--- config.mk ---
export PLATFORM = asap7
export DESIGN_NAME = conv_encode_frame
export DESIGN_NICKNAME = d
export VERILOG_FILES = /design/src/rtl/conv_encode_frame.sv
export SDC_FILE = /design/constraint.sdc
export NUM_CORES = 1
export LEC_CHECK = 0
export CORE_MARGIN = 1.5
export CORE_UTILIZATION = 35
export CORNER = BC
export CTS_CLUSTER_DIAMETER = 25
export DETAILED_ROUTE_END_ITERATION = 10
export DONT_BUFFER_PORTS = 1
export GPL_ROUTABILITY_DRIVEN = 0
export PLACE_DENSITY_LB_ADDON = 0.08
export SYNTH_ARGS = -nofsm -noshare
export SYNTH_HDL_FRONTEND = slang
export SYNTH_SLANG_ARGS = --single-unit
--- constraint.sdc ---
# times in ps, capacitances in fF
create_clock -name clk -period 180 [get_ports clk]
set_clock_uncertainty 20 [all_clocks]
set_input_delay 0 -clock clk [delete_from_list [all_inputs] [get_ports clk]]
set_output_delay 0 -clock clk [all_outputs]
set_load 2 [all_outputs]
--- src/rtl/conv_encode_frame.sv ---
// Framed convolutional encoder: UNC_W pass-through bits plus two tap-selected
// parities over a MEM-deep history, with valid/ready handshake and optional zero tail.
module conv_encode_frame #(
    parameter int           UNC_W = 1,
    parameter int           MEM   = 2,
    parameter logic [MEM:0] G1    = 3'b101,
    parameter logic [MEM:0] G0    = 3'b010,
    parameter int           TERM  = 1
) (
    input  logic             clk,
    input  logic             res,
    input  logic             in_valid,
    output logic             in_ready,
    input  logic [UNC_W-1:0] in_unc,
    input  logic             in_x,
    input  logic             in_last,
    output logic             out_valid,
    input  logic             out_ready,
    output logic [UNC_W-1:0] out_unc,
    output logic             out_c1,
    output logic             out_c0,
    output logic             out_last,
    output logic             busy
);

    localparam int              CNT_W    = $clog2(MEM + 1);
    localparam logic [CNT_W-1:0] TAIL_LEN = CNT_W'(MEM);
    localparam logic [CNT_W-1:0] CNT_ONE  = CNT_W'(1);
    localparam logic            TERM_EN  = (TERM != 0);

    typedef enum logic [0:0] {
        ST_DATA = 1'b0,
        ST_TAIL = 1'b1
    } state_t;

    function automatic logic parity_f(input logic [MEM:0] taps);
        return ^taps;
    endfunction

    state_t             state_r, state_s;
    logic [MEM-1:0]     sr_r, sr_s;
    logic [CNT_W-1:0]   cnt_r, cnt_s;
    logic               out_valid_r, out_valid_s;
    logic [UNC_W-1:0]   out_unc_r, out_unc_s;
    logic               out_c1_r, out_c1_s;
    logic               out_c0_r, out_c0_s;
    logic               out_last_r, out_last_s;
    logic               busy_r, busy_s;
    logic               in_ready_s;
    logic               load_s;
    logic               x_s;
    logic [MEM:0]       t_s;

    // Next-state, shift register and output-stage logic
    always_comb begin
        state_s     = state_r;
        sr_s        = sr_r;
        cnt_s       = cnt_r;
        out_valid_s = out_valid_r & ~out_ready;
        out_unc_s   = out_unc_r;
        out_c1_s    = out_c1_r;
        out_c0_s    = out_c0_r;
        out_last_s  = out_last_r;
        in_ready_s  = (state_r == ST_DATA) & (~out_valid_r | out_ready);
        load_s      = 1'b0;
        x_s         = 1'b0;

        case (state_r)
            ST_DATA: begin
                x_s    = in_x;
                load_s = in_valid & in_ready_s;
            end
            ST_TAIL: begin
                x_s    = 1'b0;
                load_s = ~out_valid_r | out_ready;
            end
            default: begin
                x_s    = 1'b0;
                load_s = 1'b0;
            end
        endcase

        t_s = {sr_r, x_s};

        if (load_s) begin
            // {sr, x} truncated to MEM bits is the shifted history, valid for MEM == 1 too
            sr_s        = t_s[MEM-1:0];
            out_valid_s = 1'b1;
            out_c1_s    = parity_f(t_s & G1);
            out_c0_s    = parity_f(t_s & G0);
            case (state_r)
                ST_DATA: begin
                    out_unc_s = in_unc;
                    if (in_last && TERM_EN) begin
                        out_last_s = 1'b0;
                        cnt_s      = TAIL_LEN;
                        state_s    = ST_TAIL;
                    end else begin
                        out_last_s = in_last;
                        state_s    = ST_DATA;
                    end
                end
                ST_TAIL: begin
                    out_unc_s = {UNC_W{1'b0}};
                    cnt_s     = cnt_r - CNT_ONE;
                    if (cnt_r == CNT_ONE) begin
                        out_last_s = 1'b1;
                        state_s    = ST_DATA;
                    end else begin
                        out_last_s = 1'b0;
                        state_s    = ST_TAIL;
                    end
                end
                default: begin
                    out_unc_s = {UNC_W{1'b0}};
                    state_s   = ST_DATA;
                end
            endcase
        end else begin
            state_s = state_r;
        end

        busy_s = (state_s == ST_TAIL) | (|sr_s);
    end

    // State and registered output stage
    always_ff @(posedge clk) begin
        if (res) begin
            state_r     <= ST_DATA;
            sr_r        <= {MEM{1'b0}};
            cnt_r       <= {CNT_W{1'b0}};
            out_valid_r <= 1'b0;
            out_unc_r   <= {UNC_W{1'b0}};
            out_c1_r    <= 1'b0;
            out_c0_r    <= 1'b0;
            out_last_r  <= 1'b0;
            busy_r      <= 1'b0;
        end else begin
            state_r     <= state_s;
            sr_r        <= sr_s;
            cnt_r       <= cnt_s;
            out_valid_r <= out_valid_s;
            out_unc_r   <= out_unc_s;
            out_c1_r    <= out_c1_s;
            out_c0_r    <= out_c0_s;
            out_last_r  <= out_last_s;
            busy_r      <= busy_s;
        end
    end

    assign in_ready  = in_ready_s;
    assign out_valid = out_valid_r;
    assign out_unc   = out_unc_r;
    assign out_c1    = out_c1_r;
    assign out_c0    = out_c0_r;
    assign out_last  = out_last_r;
    assign busy      = busy_r;

endmodule
After elaboration in Yosys (flattened, before gate mapping)
Cells that the tools add are included.

storage, ports and cells
  register bits after elaboration = 11
  output and inout port bits = 7
  word-level logic and storage cells = 37

operators by class
  add/subtract/negate cells = 1
  eq/ne operators = 2
  mux-type cells = 13
  bitwise operators = 8
  reductions and logical operators = 4

operators with widths
  cell                                              number
  one-hot mux 1 bit (2 select lines)                5
  parity 3 bit                                      2
  two-way mux 1 bit                                 5
  two-way mux 2 bit                                 2
  one-hot mux 2 bit (2 select lines)                1
  bitwise AND 1 bit                                 3
  NOT 1 bit                                         3
  == test 2 x 1 -> 1 bit, second input constant     1
  != test 2 bit, second input constant              1
  bitwise OR 1 bit                                  2
  AND reduction 2 bit                               1
  OR reduction 2 bit                                1
  subtractor 2 x 1 -> 2 bit, second input constant  1

Depth between registers and ports, before layout
Gate-level depths: netlist of run 1.

  depth after elaboration = 8
  mapped depth = 5
  depth with buffers taken out = 4

Worst setup path before layout of run 1
Ideal clock, no wire load.

  path type = register -> register
  start point = reg out_valid_r, in the netlist out_valid
  end point = reg busy_r, in the netlist busy
  setup time = 15.1 ps
  arrival time = 131.1 ps
  required time = 144.9 ps
  slack = 13.8 ps
  cell stages (with the launch flop) = 6
  period minus slack after synthesis = 166.2 ps
  cells stage by stage = DFFHQNx1 OR2x2 AND3x1 OA211x2 BUFx6f AO31x2

on the way
  word-level cells in the longest chain between the ends = 8
  elaborated cells on any way between the ends = 9

ends and longest elaborated chain
  item                                  line    text
  start: declaration                    43      logic out_valid_r, out_valid_s;
  start signal: assignment              142     out_valid_r <= out_valid_s;
  NOT 1 bit *                           64, 75
  bitwise OR 1 bit *                    64, 75
  bitwise AND 1 bit                     64      in_ready_s = (state_r == ST_DATA) & (~out_valid_r | out_ready);
  bitwise AND 1 bit                     71      load_s = in_valid & in_ready_s;
  one-hot mux 1 bit (2 select lines) *  68      case (state_r)
  two-way mux 2 bit                     85      if (load_s) begin
  OR reduction 2 bit                    123     busy_s = (state_s == ST_TAIL) | (|sr_s);
  bitwise OR 1 bit *                    123
  end signal: assignment                147     busy_r <= busy_s;
  end: declaration                      48      logic busy_r, busy_s;

Every way passes the cells marked *; elsewhere a longest branch is shown, timed or not.
A chain may end at the register's enable or synchronous reset.

Worst setup path in the final report of run 1
Same ends and word-level chain as after synthesis.

==> results.cfg, run 1 <==
[clock_tree]
cts_tree = done
cts_buffer_depth = 2
insertion_delay_ps = 30
cts_sinks = 11
cts_buffers = 3
clock-root-buffer = BUFx2
clk_pin_slew_ps = 16
htree_levels = 1

[timing]
slew_headroom = 0.901
rsz0062_at_grt = no
setup_viol = 0
final_hold_viol_count = 0
finalSetupTns_ps = 0
slew_violations = 0
worst_slew_pin_slew_ps = 31.8
fmax_mhz = 5740
timing.final.crit_period_ps = 174
period_share = 0.968

[floorplan]
start_util = 0.361
io_pins = 14
core-area_sq_um = 21.6
num_rows = 17
chipHeight_microns = 7.72
dieArea_sq_um = 59.5
die_w_microns = 7.72

[detailed_routing]
drtIter0Drc = 20
totalWireLength_microns = 164
firstDrtPassIters = 2
vias_per_cell = 4.99
wire_per_inst_microns = 1.29
drtAntennaViolNets = 0
vias = 634
drc_errors = 0

[synthesis]
syn_area_sq_um = 7.79
syn_inst = 61
yosysUniqueCellTypes = 20
ys_warn_count = 1
ys_ff_latch = 11
yosysSeqAreaShare = 0.412
synth.avg_cell_area_sq_um = 0.128
synth_fp_nets = 68

[setup_path]
slowest_stage = DFFHQNx1
worstPathMaxFanout = 3
start_kind = flop
slowest_delay_ps = 48
required_ps = 187
endpoint_kind = flop
crit_type = reg -> reg
cp.arrival_ps = 181
path_cells = NOR2x2 -> BUFx2 -> OR4x1 -> OA211x2 -> AO31x2

[pwr]
p_leak_nw = 6.50
vdd_drop_max_mv = 4.85
power_density_mw_per_mm2 = 21200

[global_route]
grt_pass1_wl_microns = 271
track_usage = 0.0371
grt_overflow_total = 0
grt_pass1_vias = 637
grt_max_degree = 9

[worst_hold_path]
holdCritPathClass = in -> reg

[job]
drv_cap = 0

[layout]
n_antenna_cell = 0
drive_gt1_frac = 0.581
final_cells = 127
syn_to_final_growth_pct = 42.3
layout.nets = 101

[outcome]
outcome = finished clean

[placed_design]
port_buffers = 0
dp_hpwl_microns = 106
dp.cells = 94
report_power, final:
group          total [W]  leakage (nW)  internal (W)  switching, W
registers       0.000109          1.81      0.000103    0.00000572
clock network  0.0000623         0.174     0.0000295     0.0000328
logic          0.0000638          4.52     0.0000350     0.0000288
total           0.000235          6.50      0.000168     0.0000674
cell families after synthesis:
family	share of synthesized area
compound gates	0.257
simple gates	0.210
buf+inv	0.101
flops	0.412
xor+xnor	0.0206
routing by layer:
layer / vias to the layer above / track usage / routed length (microns)
M1: 261 / - / -
M2: 331 / 0.0685 / 59
M3: 28 / 0.0737 / 82
M4: 14 / 0.0161 / 11
M5: 0 / 0.0235 / 11
M6: 0 / 0 / 0
M7: - / 0 / 0
path summary, 6_finish.rpt:
check / start / endpoint / slack [ps] / cells past startpoint
hold / removal: in_x / sr_r[0] / 2 / 4
hold reg to reg: out_c0 / out_c0 / 17 / 1
setup / recovery: out_valid / busy / 6 / 5
setup reg to reg: out_valid / busy / 6 / 5
area by class of cell:
| class | count | area, sq um |
|---|---|---|
| clock buffers | 4 | 0.292 |
| fillers | 112 | 10.5 |
| inverters | 13 | 0.569 |
| multi-input cells | 35 | 3.79 |
| flip-flops and latches | 11 | 3.22 |
| well taps | 34 | 0.991 |
| repair buffers | 30 | 2.22 |
sequential cells by signal (all words and copies together), names as in the netlist:
| signal | count |
|---|---|
| busy | 1 |
| out_unc | 1 |
| out_last | 1 |
| out_valid | 1 |
| out_c1 | 1 |
| out_c0 | 1 |
| state_r | 1 |
| cnt_r | 2 |
| sr_r | 2 |
layout by cell type (no fill, tap or decap), types with 3 or more instances in the layout:
cell       n
AOI21x1    4
OA21x2     3
AO21x1     5
DFFHQNx1  10
INVx1     13
OA211x2    3
BUFx2     32
AND2x2     5
per-stage QoR:
step / hold WS (ps) / setup slack, ps / utilization / cell area (sq um) / power, W
after global placement: -24.7 / 17.6 / 0.401 / 8.65 / 0.000157
final: 1.69 / 5.82 / 0.514 / 11.1 / 0.000235
after floorplan: -16.8 / 13.8 / - / 7.79 / 0.000155
after detailed placement: -24.5 / 16.6 / 0.401 / 8.65 / 0.000157
after global routing: 1.16 / 3.60 / 0.514 / 11.1 / 0.000240
after CTS: 1.11 / 0.799 / 0.509 / 11.0 / 0.000235
cell usage after synthesis, drive strengths merged:
master,n,area [sq um]
AO31,1,0.233
OR4,1,0.102
OA21,3,0.306
AND2,5,0.437
OA211,3,0.350
DFFHQN,11,3.21
XNOR2,1,0.160
NAND2,2,0.175
AND3,2,0.175
AOI21,4,0.467
OR3,3,0.335
INV,13,0.569
NOR2,2,0.233
AOI221,1,0.204
BUF,2,0.219
OR2,2,0.175
AO21,5,0.437
critical path, delay by kind of cell (launching register included):
family | cells | cell delay (ps)
AND/OR/NAND/NOR | 2 | 41
flip-flops | 1 | 48
AO/OA/AOI/OAI | 2 | 45
buffers and inverters | 1 | 17
timing repair:
action,CTS,global route
hold buffers,28,0
endpoints found under the setup margin,0,1
resized for setup,0,1
hold endpoints to repair,11,0
setup buffers,0,1
Note: power is estimated with default switching activity, not from simulation.
==> inputs of run 2 (changes only) <==
--- a/config.mk
+++ b/config.mk
@@ -6,7 +6,7 @@
 export NUM_CORES = 1
 export LEC_CHECK = 0
 export CORE_MARGIN = 1.5
-export CORE_UTILIZATION = 35
+export CORE_UTILIZATION = 40
 export CORNER = BC
 export CTS_CLUSTER_DIAMETER = 25
 export DETAILED_ROUTE_END_ITERATION = 10
==> run 2 against run 1 <==
Cell area is 2.5% lower. Largest cell class unchanged. Critical path depth is 2 higher. Die area is 7.7% lower. Via count is 4.6% lower. Cell count is 4.7% lower. First-iteration DRC count is 85% lower. Clock power is 1% lower. Highest routed layer unchanged. Non-clock buffer count is 2 lower.
==> results.cfg, run 2 (synthesis results as in run 1) <==
[outcome]
outcome = finished clean

[clock_tree]
cts_buffer_depth = 2
cts_sinks = 11
clock-root-buffer = BUFx2
clk_pin_slew_ps = 16
htree_levels = 1
cts_tree = done
insertion_delay_ps = 30
cts_setup_buffers = 0
cts_buffers = 3

[pwr]
vdd_drop_max_mv = 6.53
p_total_w = 0.000232
p_leak_nw = 6.36
power_density_mw_per_mm2 = 21400

[detailed_routing]
m4_length_microns = 11
vias = 605
firstDrtPassIters = 2
drtIter0Drc = 3
top_layer = M5
drtAntennaViolNets = 0
drc_errors = 0
wl_m2_microns = 63
wl_m3_microns = 68
wire_per_inst_microns = 1.25
vias_per_cell = 5.00
totalWireLength_microns = 151

[placed_design]
port_buffers = 0
dp_hpwl_microns = 103
dp.cells = 90

[setup_path]
slowest_stage = DFFHQNx2
cp.arrival_ps = 181
endpoint_kind = flop
start_kind = flop
r2r-start = state_r
crit_type = reg -> reg
slowest_delay_ps = 51
worstPathMaxFanout = 7
path_cells = INVx1 -> BUFx3 -> AO21x1 -> BUFx2 -> AO21x1 -> AOI21x1 -> BUFx2
crit_start = state_r
required_ps = 185

[floorplan]
die_w_microns = 7.41
num_rows = 15
dieArea_sq_um = 54.9
core-area_sq_um = 17.7
io_pins = 14
start_util = 0.440
chipHeight_microns = 7.41

[timing]
slew_violations = 0
slew_headroom = 0.906
holdWs_ps = 1.92
finalSetupTns_ps = 0
timing.final.crit_period_ps = 176
rsz0062_at_grt = no
fmax_mhz = 5670
period_share = 0.979
worst_slew_pin_slew_ps = 30.1
final_hold_viol_count = 0
setup_viol = 0

[layout]
final_common_cell = BUFx2
largestRegisters = cnt_r (2), sr_r (2)
utilization = 0.610
fill_cells = 99
n_antenna_cell = 0
layout.nets = 99
drive_gt1_frac = 0.571
syn_to_final_growth_pct = 38.8
final_cells = 121
layout_common_cells = BUFx2, INVx1, DFFHQNx1

[global_route]
grt_overflow_total = 0
grt_pass1_vias = 619
track_usage = 0.0360
grt_pass1_wl_microns = 255
grt_max_degree = 9

[worst_hold_path]
hp-start = out_ready
holdCritPathClass = in -> reg

[job]
drv_cap = 0
run 2: cell count changes in the layout (fill, tap and decap cells not counted), sizes merged:
| cell | delta |
|---|---|
| BUF | -2 |
run 2: path summary, 6_finish.rpt:
kind | to | slack, ps | cells past startpoint
setup reg to reg | cnt_r[0] | 4 | 7
hold / removal | cnt_r[0] | 2 | 5
hold reg to reg | out_c0 | 16 | 1
setup / recovery | cnt_r[0] | 4 | 7
run 2: layer usage:
| layer | GRT usage | up-vias |
|---|---|---|
| M7 | 0 | - |
| M5 | 0.0215 | 0 |
| M2 | 0.0685 | 311 |
| M6 | 0 | 0 |
| M4 | 0.0197 | 10 |
| M3 | 0.0671 | 27 |
| M1 | - | 257 |
run 2: repair_timing:
| action | in CTS | in global routing |
|---|---|---|
| hold endpoints to repair | 11 | 0 |
| gates resized for setup | 0 | 1 |
| endpoints found under the setup margin | 0 | 1 |
| hold buffers | 27 | 0 |
run 2: through the flow:
stage               area (sq um)  worst slack, ps
CTS                         10.8             3.15
finish                      10.8             3.72
floorplan                   7.79             13.8
detailed placement          8.53             16.8
global placement            8.53             17.9
global route                10.8            0.921
run 2: final cells by class:
class	count	area (sq um)	share of cell area
clock buffer	4	0.292	0.0270
inverter	13	0.569	0.0526
multi-input combinational	35	3.79	0.351
sequential	11	3.22	0.298
tap	30	0.875	0.0810
timing repair buffer	28	2.06	0.190
run 2: power breakdown:
part / switching [W] / leakage [nW] / internal [W] / total, W
combinational: 0.0000278 / 4.37 / 0.0000333 / 0.0000611
clock: 0.0000320 / 0.174 / 0.0000295 / 0.0000615
sequential: 0.00000588 / 1.81 / 0.000103 / 0.000109
run 2: critical path: cells and delay by family (launching register included):
family          cells  cell delay, ps
compound gates      3              41
buf+inv             4              58
flops               1              51
==> inputs of run 3 (changes only) <==
--- a/config.mk
+++ b/config.mk
@@ -8,6 +8,7 @@
 export CORE_MARGIN = 1.5
 export CORE_UTILIZATION = 40
 export CORNER = BC
+export CTS_BUF_LIST = BUFx8_ASAP7_75t_R
 export CTS_CLUSTER_DIAMETER = 25
 export DETAILED_ROUTE_END_ITERATION = 10
 export DONT_BUFFER_PORTS = 1
==> run 3 against run 2 <==
Non-clock buffer count did not move. Clock power rose by 82%. Cell area rose by 2.6%.
==> results.cfg, run 3 (synthesis results as in run 1) <==
[outcome]
outcome = finished clean

[layout]
fill_cells = 98
layout.nets = 99
layout_common_cells = BUFx2, INVx1, DFFHQNx1
final_common_cell = BUFx2
n_antenna_cell = 0
largestRegisters = cnt_r (2), sr_r (2)
final_cells = 121
syn_to_final_growth_pct = 42.3
drive_gt1_frac = 0.560

[detailed_routing]
drc_errors = 0
firstDrtPassIters = 1
totalWireLength_microns = 150
m4_length_microns = 14
wire_per_inst_microns = 1.24
vias_per_cell = 5.04
wl_m3_microns = 66
drtIter0Drc = 0
drtAntennaViolNets = 0
vias = 610
wl_m2_microns = 59

[clock_tree]
cts_buffer_depth = 2
insertion_delay_ps = 32
clock-root-buffer = BUFx8
cts_buffers = 3
cts_setup_buffers = 0
htree_levels = 1
cts_sinks = 11
clk_pin_slew_ps = 9
cts_tree = done

[setup_path]
path_cells = NOR2x2 -> BUFx2 -> OR4x1 -> OA21x2 -> BUFx2 -> NOR2x1 -> BUFx2
required_ps = 185
slowest_stage = DFFHQNx1
endpoint_kind = flop
worstPathMaxFanout = 3
start_kind = flop
crit_type = reg -> reg
r2r_slack_ps = 3
slowest_delay_ps = 46
cpMostUsedCell = BUFx2
cp.arrival_ps = 182

[floorplan]
io_pins = 14
core-area_sq_um = 17.7
num_rows = 15
start_util = 0.440
chipHeight_microns = 7.41
dieArea_sq_um = 54.9
die_w_microns = 7.41

[global_route]
grt_use_m4 = 0.0204
m3_usage = 0.0644
grt_pass1_vias = 618
grt_max_degree = 9
grt_pass1_wl_microns = 252
grt_overflow_total = 0
track_usage = 0.0355
top_usage_layer = M2
m2_usage = 0.0666

[timing]
rsz0062_at_grt = no
slew_violations = 0
slew_headroom = 0.905
setup_viol = 0
period_share = 0.981
final_hold_viol_count = 0
timing.final.crit_period_ps = 177
worst_slew_pin_slew_ps = 30.3
holdWs_ps = 0.303
finalSetupTns_ps = 0
fmax_mhz = 5660

[placed_design]
dp.cells = 90
port_buffers = 0
dp_hpwl_microns = 103

[job]
drv_cap = 0

[pwr]
p_leak_nw = 6.66
vdd_drop_max_mv = 5.67
power_density_mw_per_mm2 = 25500
p_total_w = 0.000282

[worst_hold_path]
holdCritPathClass = in -> reg
==> run 3: changes by cell type in the layout (fill, tap and decap cells not counted), sizes merged <==
| cell | change |
|---|---|
| INV | +1 |
| BUF | -1 |
==> run 3: critical path, delay by kind of cell (launching register included) <==
family,cells,cell delay (ps)
AOI/OAI and AO/OA,1,14
buffers and inverters,3,43
DFF,1,46
and+or+nand+nor,3,46
==> run 3: final timing paths <==
check	start	to	cells past startpoint
worst max-delay path	out_valid	out_last	7
worst min-delay path	in_x	busy	4
worst max register to register	out_valid	out_last	7
worst min register to register	out_c0	out_c0	1
==> run 3: repair_timing <==
item	CTS	global route
endpoints found under the hold margin	11	0
setup endpoints to repair	0	1
hold buffers	27	0
resized for setup	0	1
==> run 3: cell type report <==
| type | instances | area (sq um) | share of cell area |
|---|---|---|---|
| multi-input combinational | 35 | 3.79 | 0.342 |
| sequential | 11 | 3.22 | 0.291 |
| timing repair buffer | 28 | 2.06 | 0.186 |
| tap | 30 | 0.875 | 0.0789 |
| inverter | 13 | 0.569 | 0.0513 |
| clock buffer | 3 | 0.525 | 0.0474 |
| clock inverter | 1 | 0.0437 | 0.00395 |
==> run 3: power breakdown <==
group | leakage, nW | internal (W) | switching, W | total (W)
clock network | 0.473 | 0.0000765 | 0.0000351 | 0.000112
logic | 4.37 | 0.0000333 | 0.0000275 | 0.0000608
registers | 1.81 | 0.000104 | 0.00000589 | 0.000110
==> run 3: routing by layer <==
metal / share of wire / up-vias
M4: 0.093 / 10
M1: - / 257
M2: 0.39 / 311
M3: 0.44 / 32
M6: 0 / 0
M7: 0 / -
M5: 0.060 / 0
==> run 3: stage by stage <==
stage          cell area (sq um)  setup slack [ps]  utilization
2_1_floorplan               7.79              13.8            -
3_3_place_gp                8.53              17.9        0.481
3_5_place_dp                8.53              16.8        0.481
4_1_cts                     11.1              2.84        0.625
5_1_grt                     11.1             0.495        0.626
6_report                    11.1              3.46        0.626
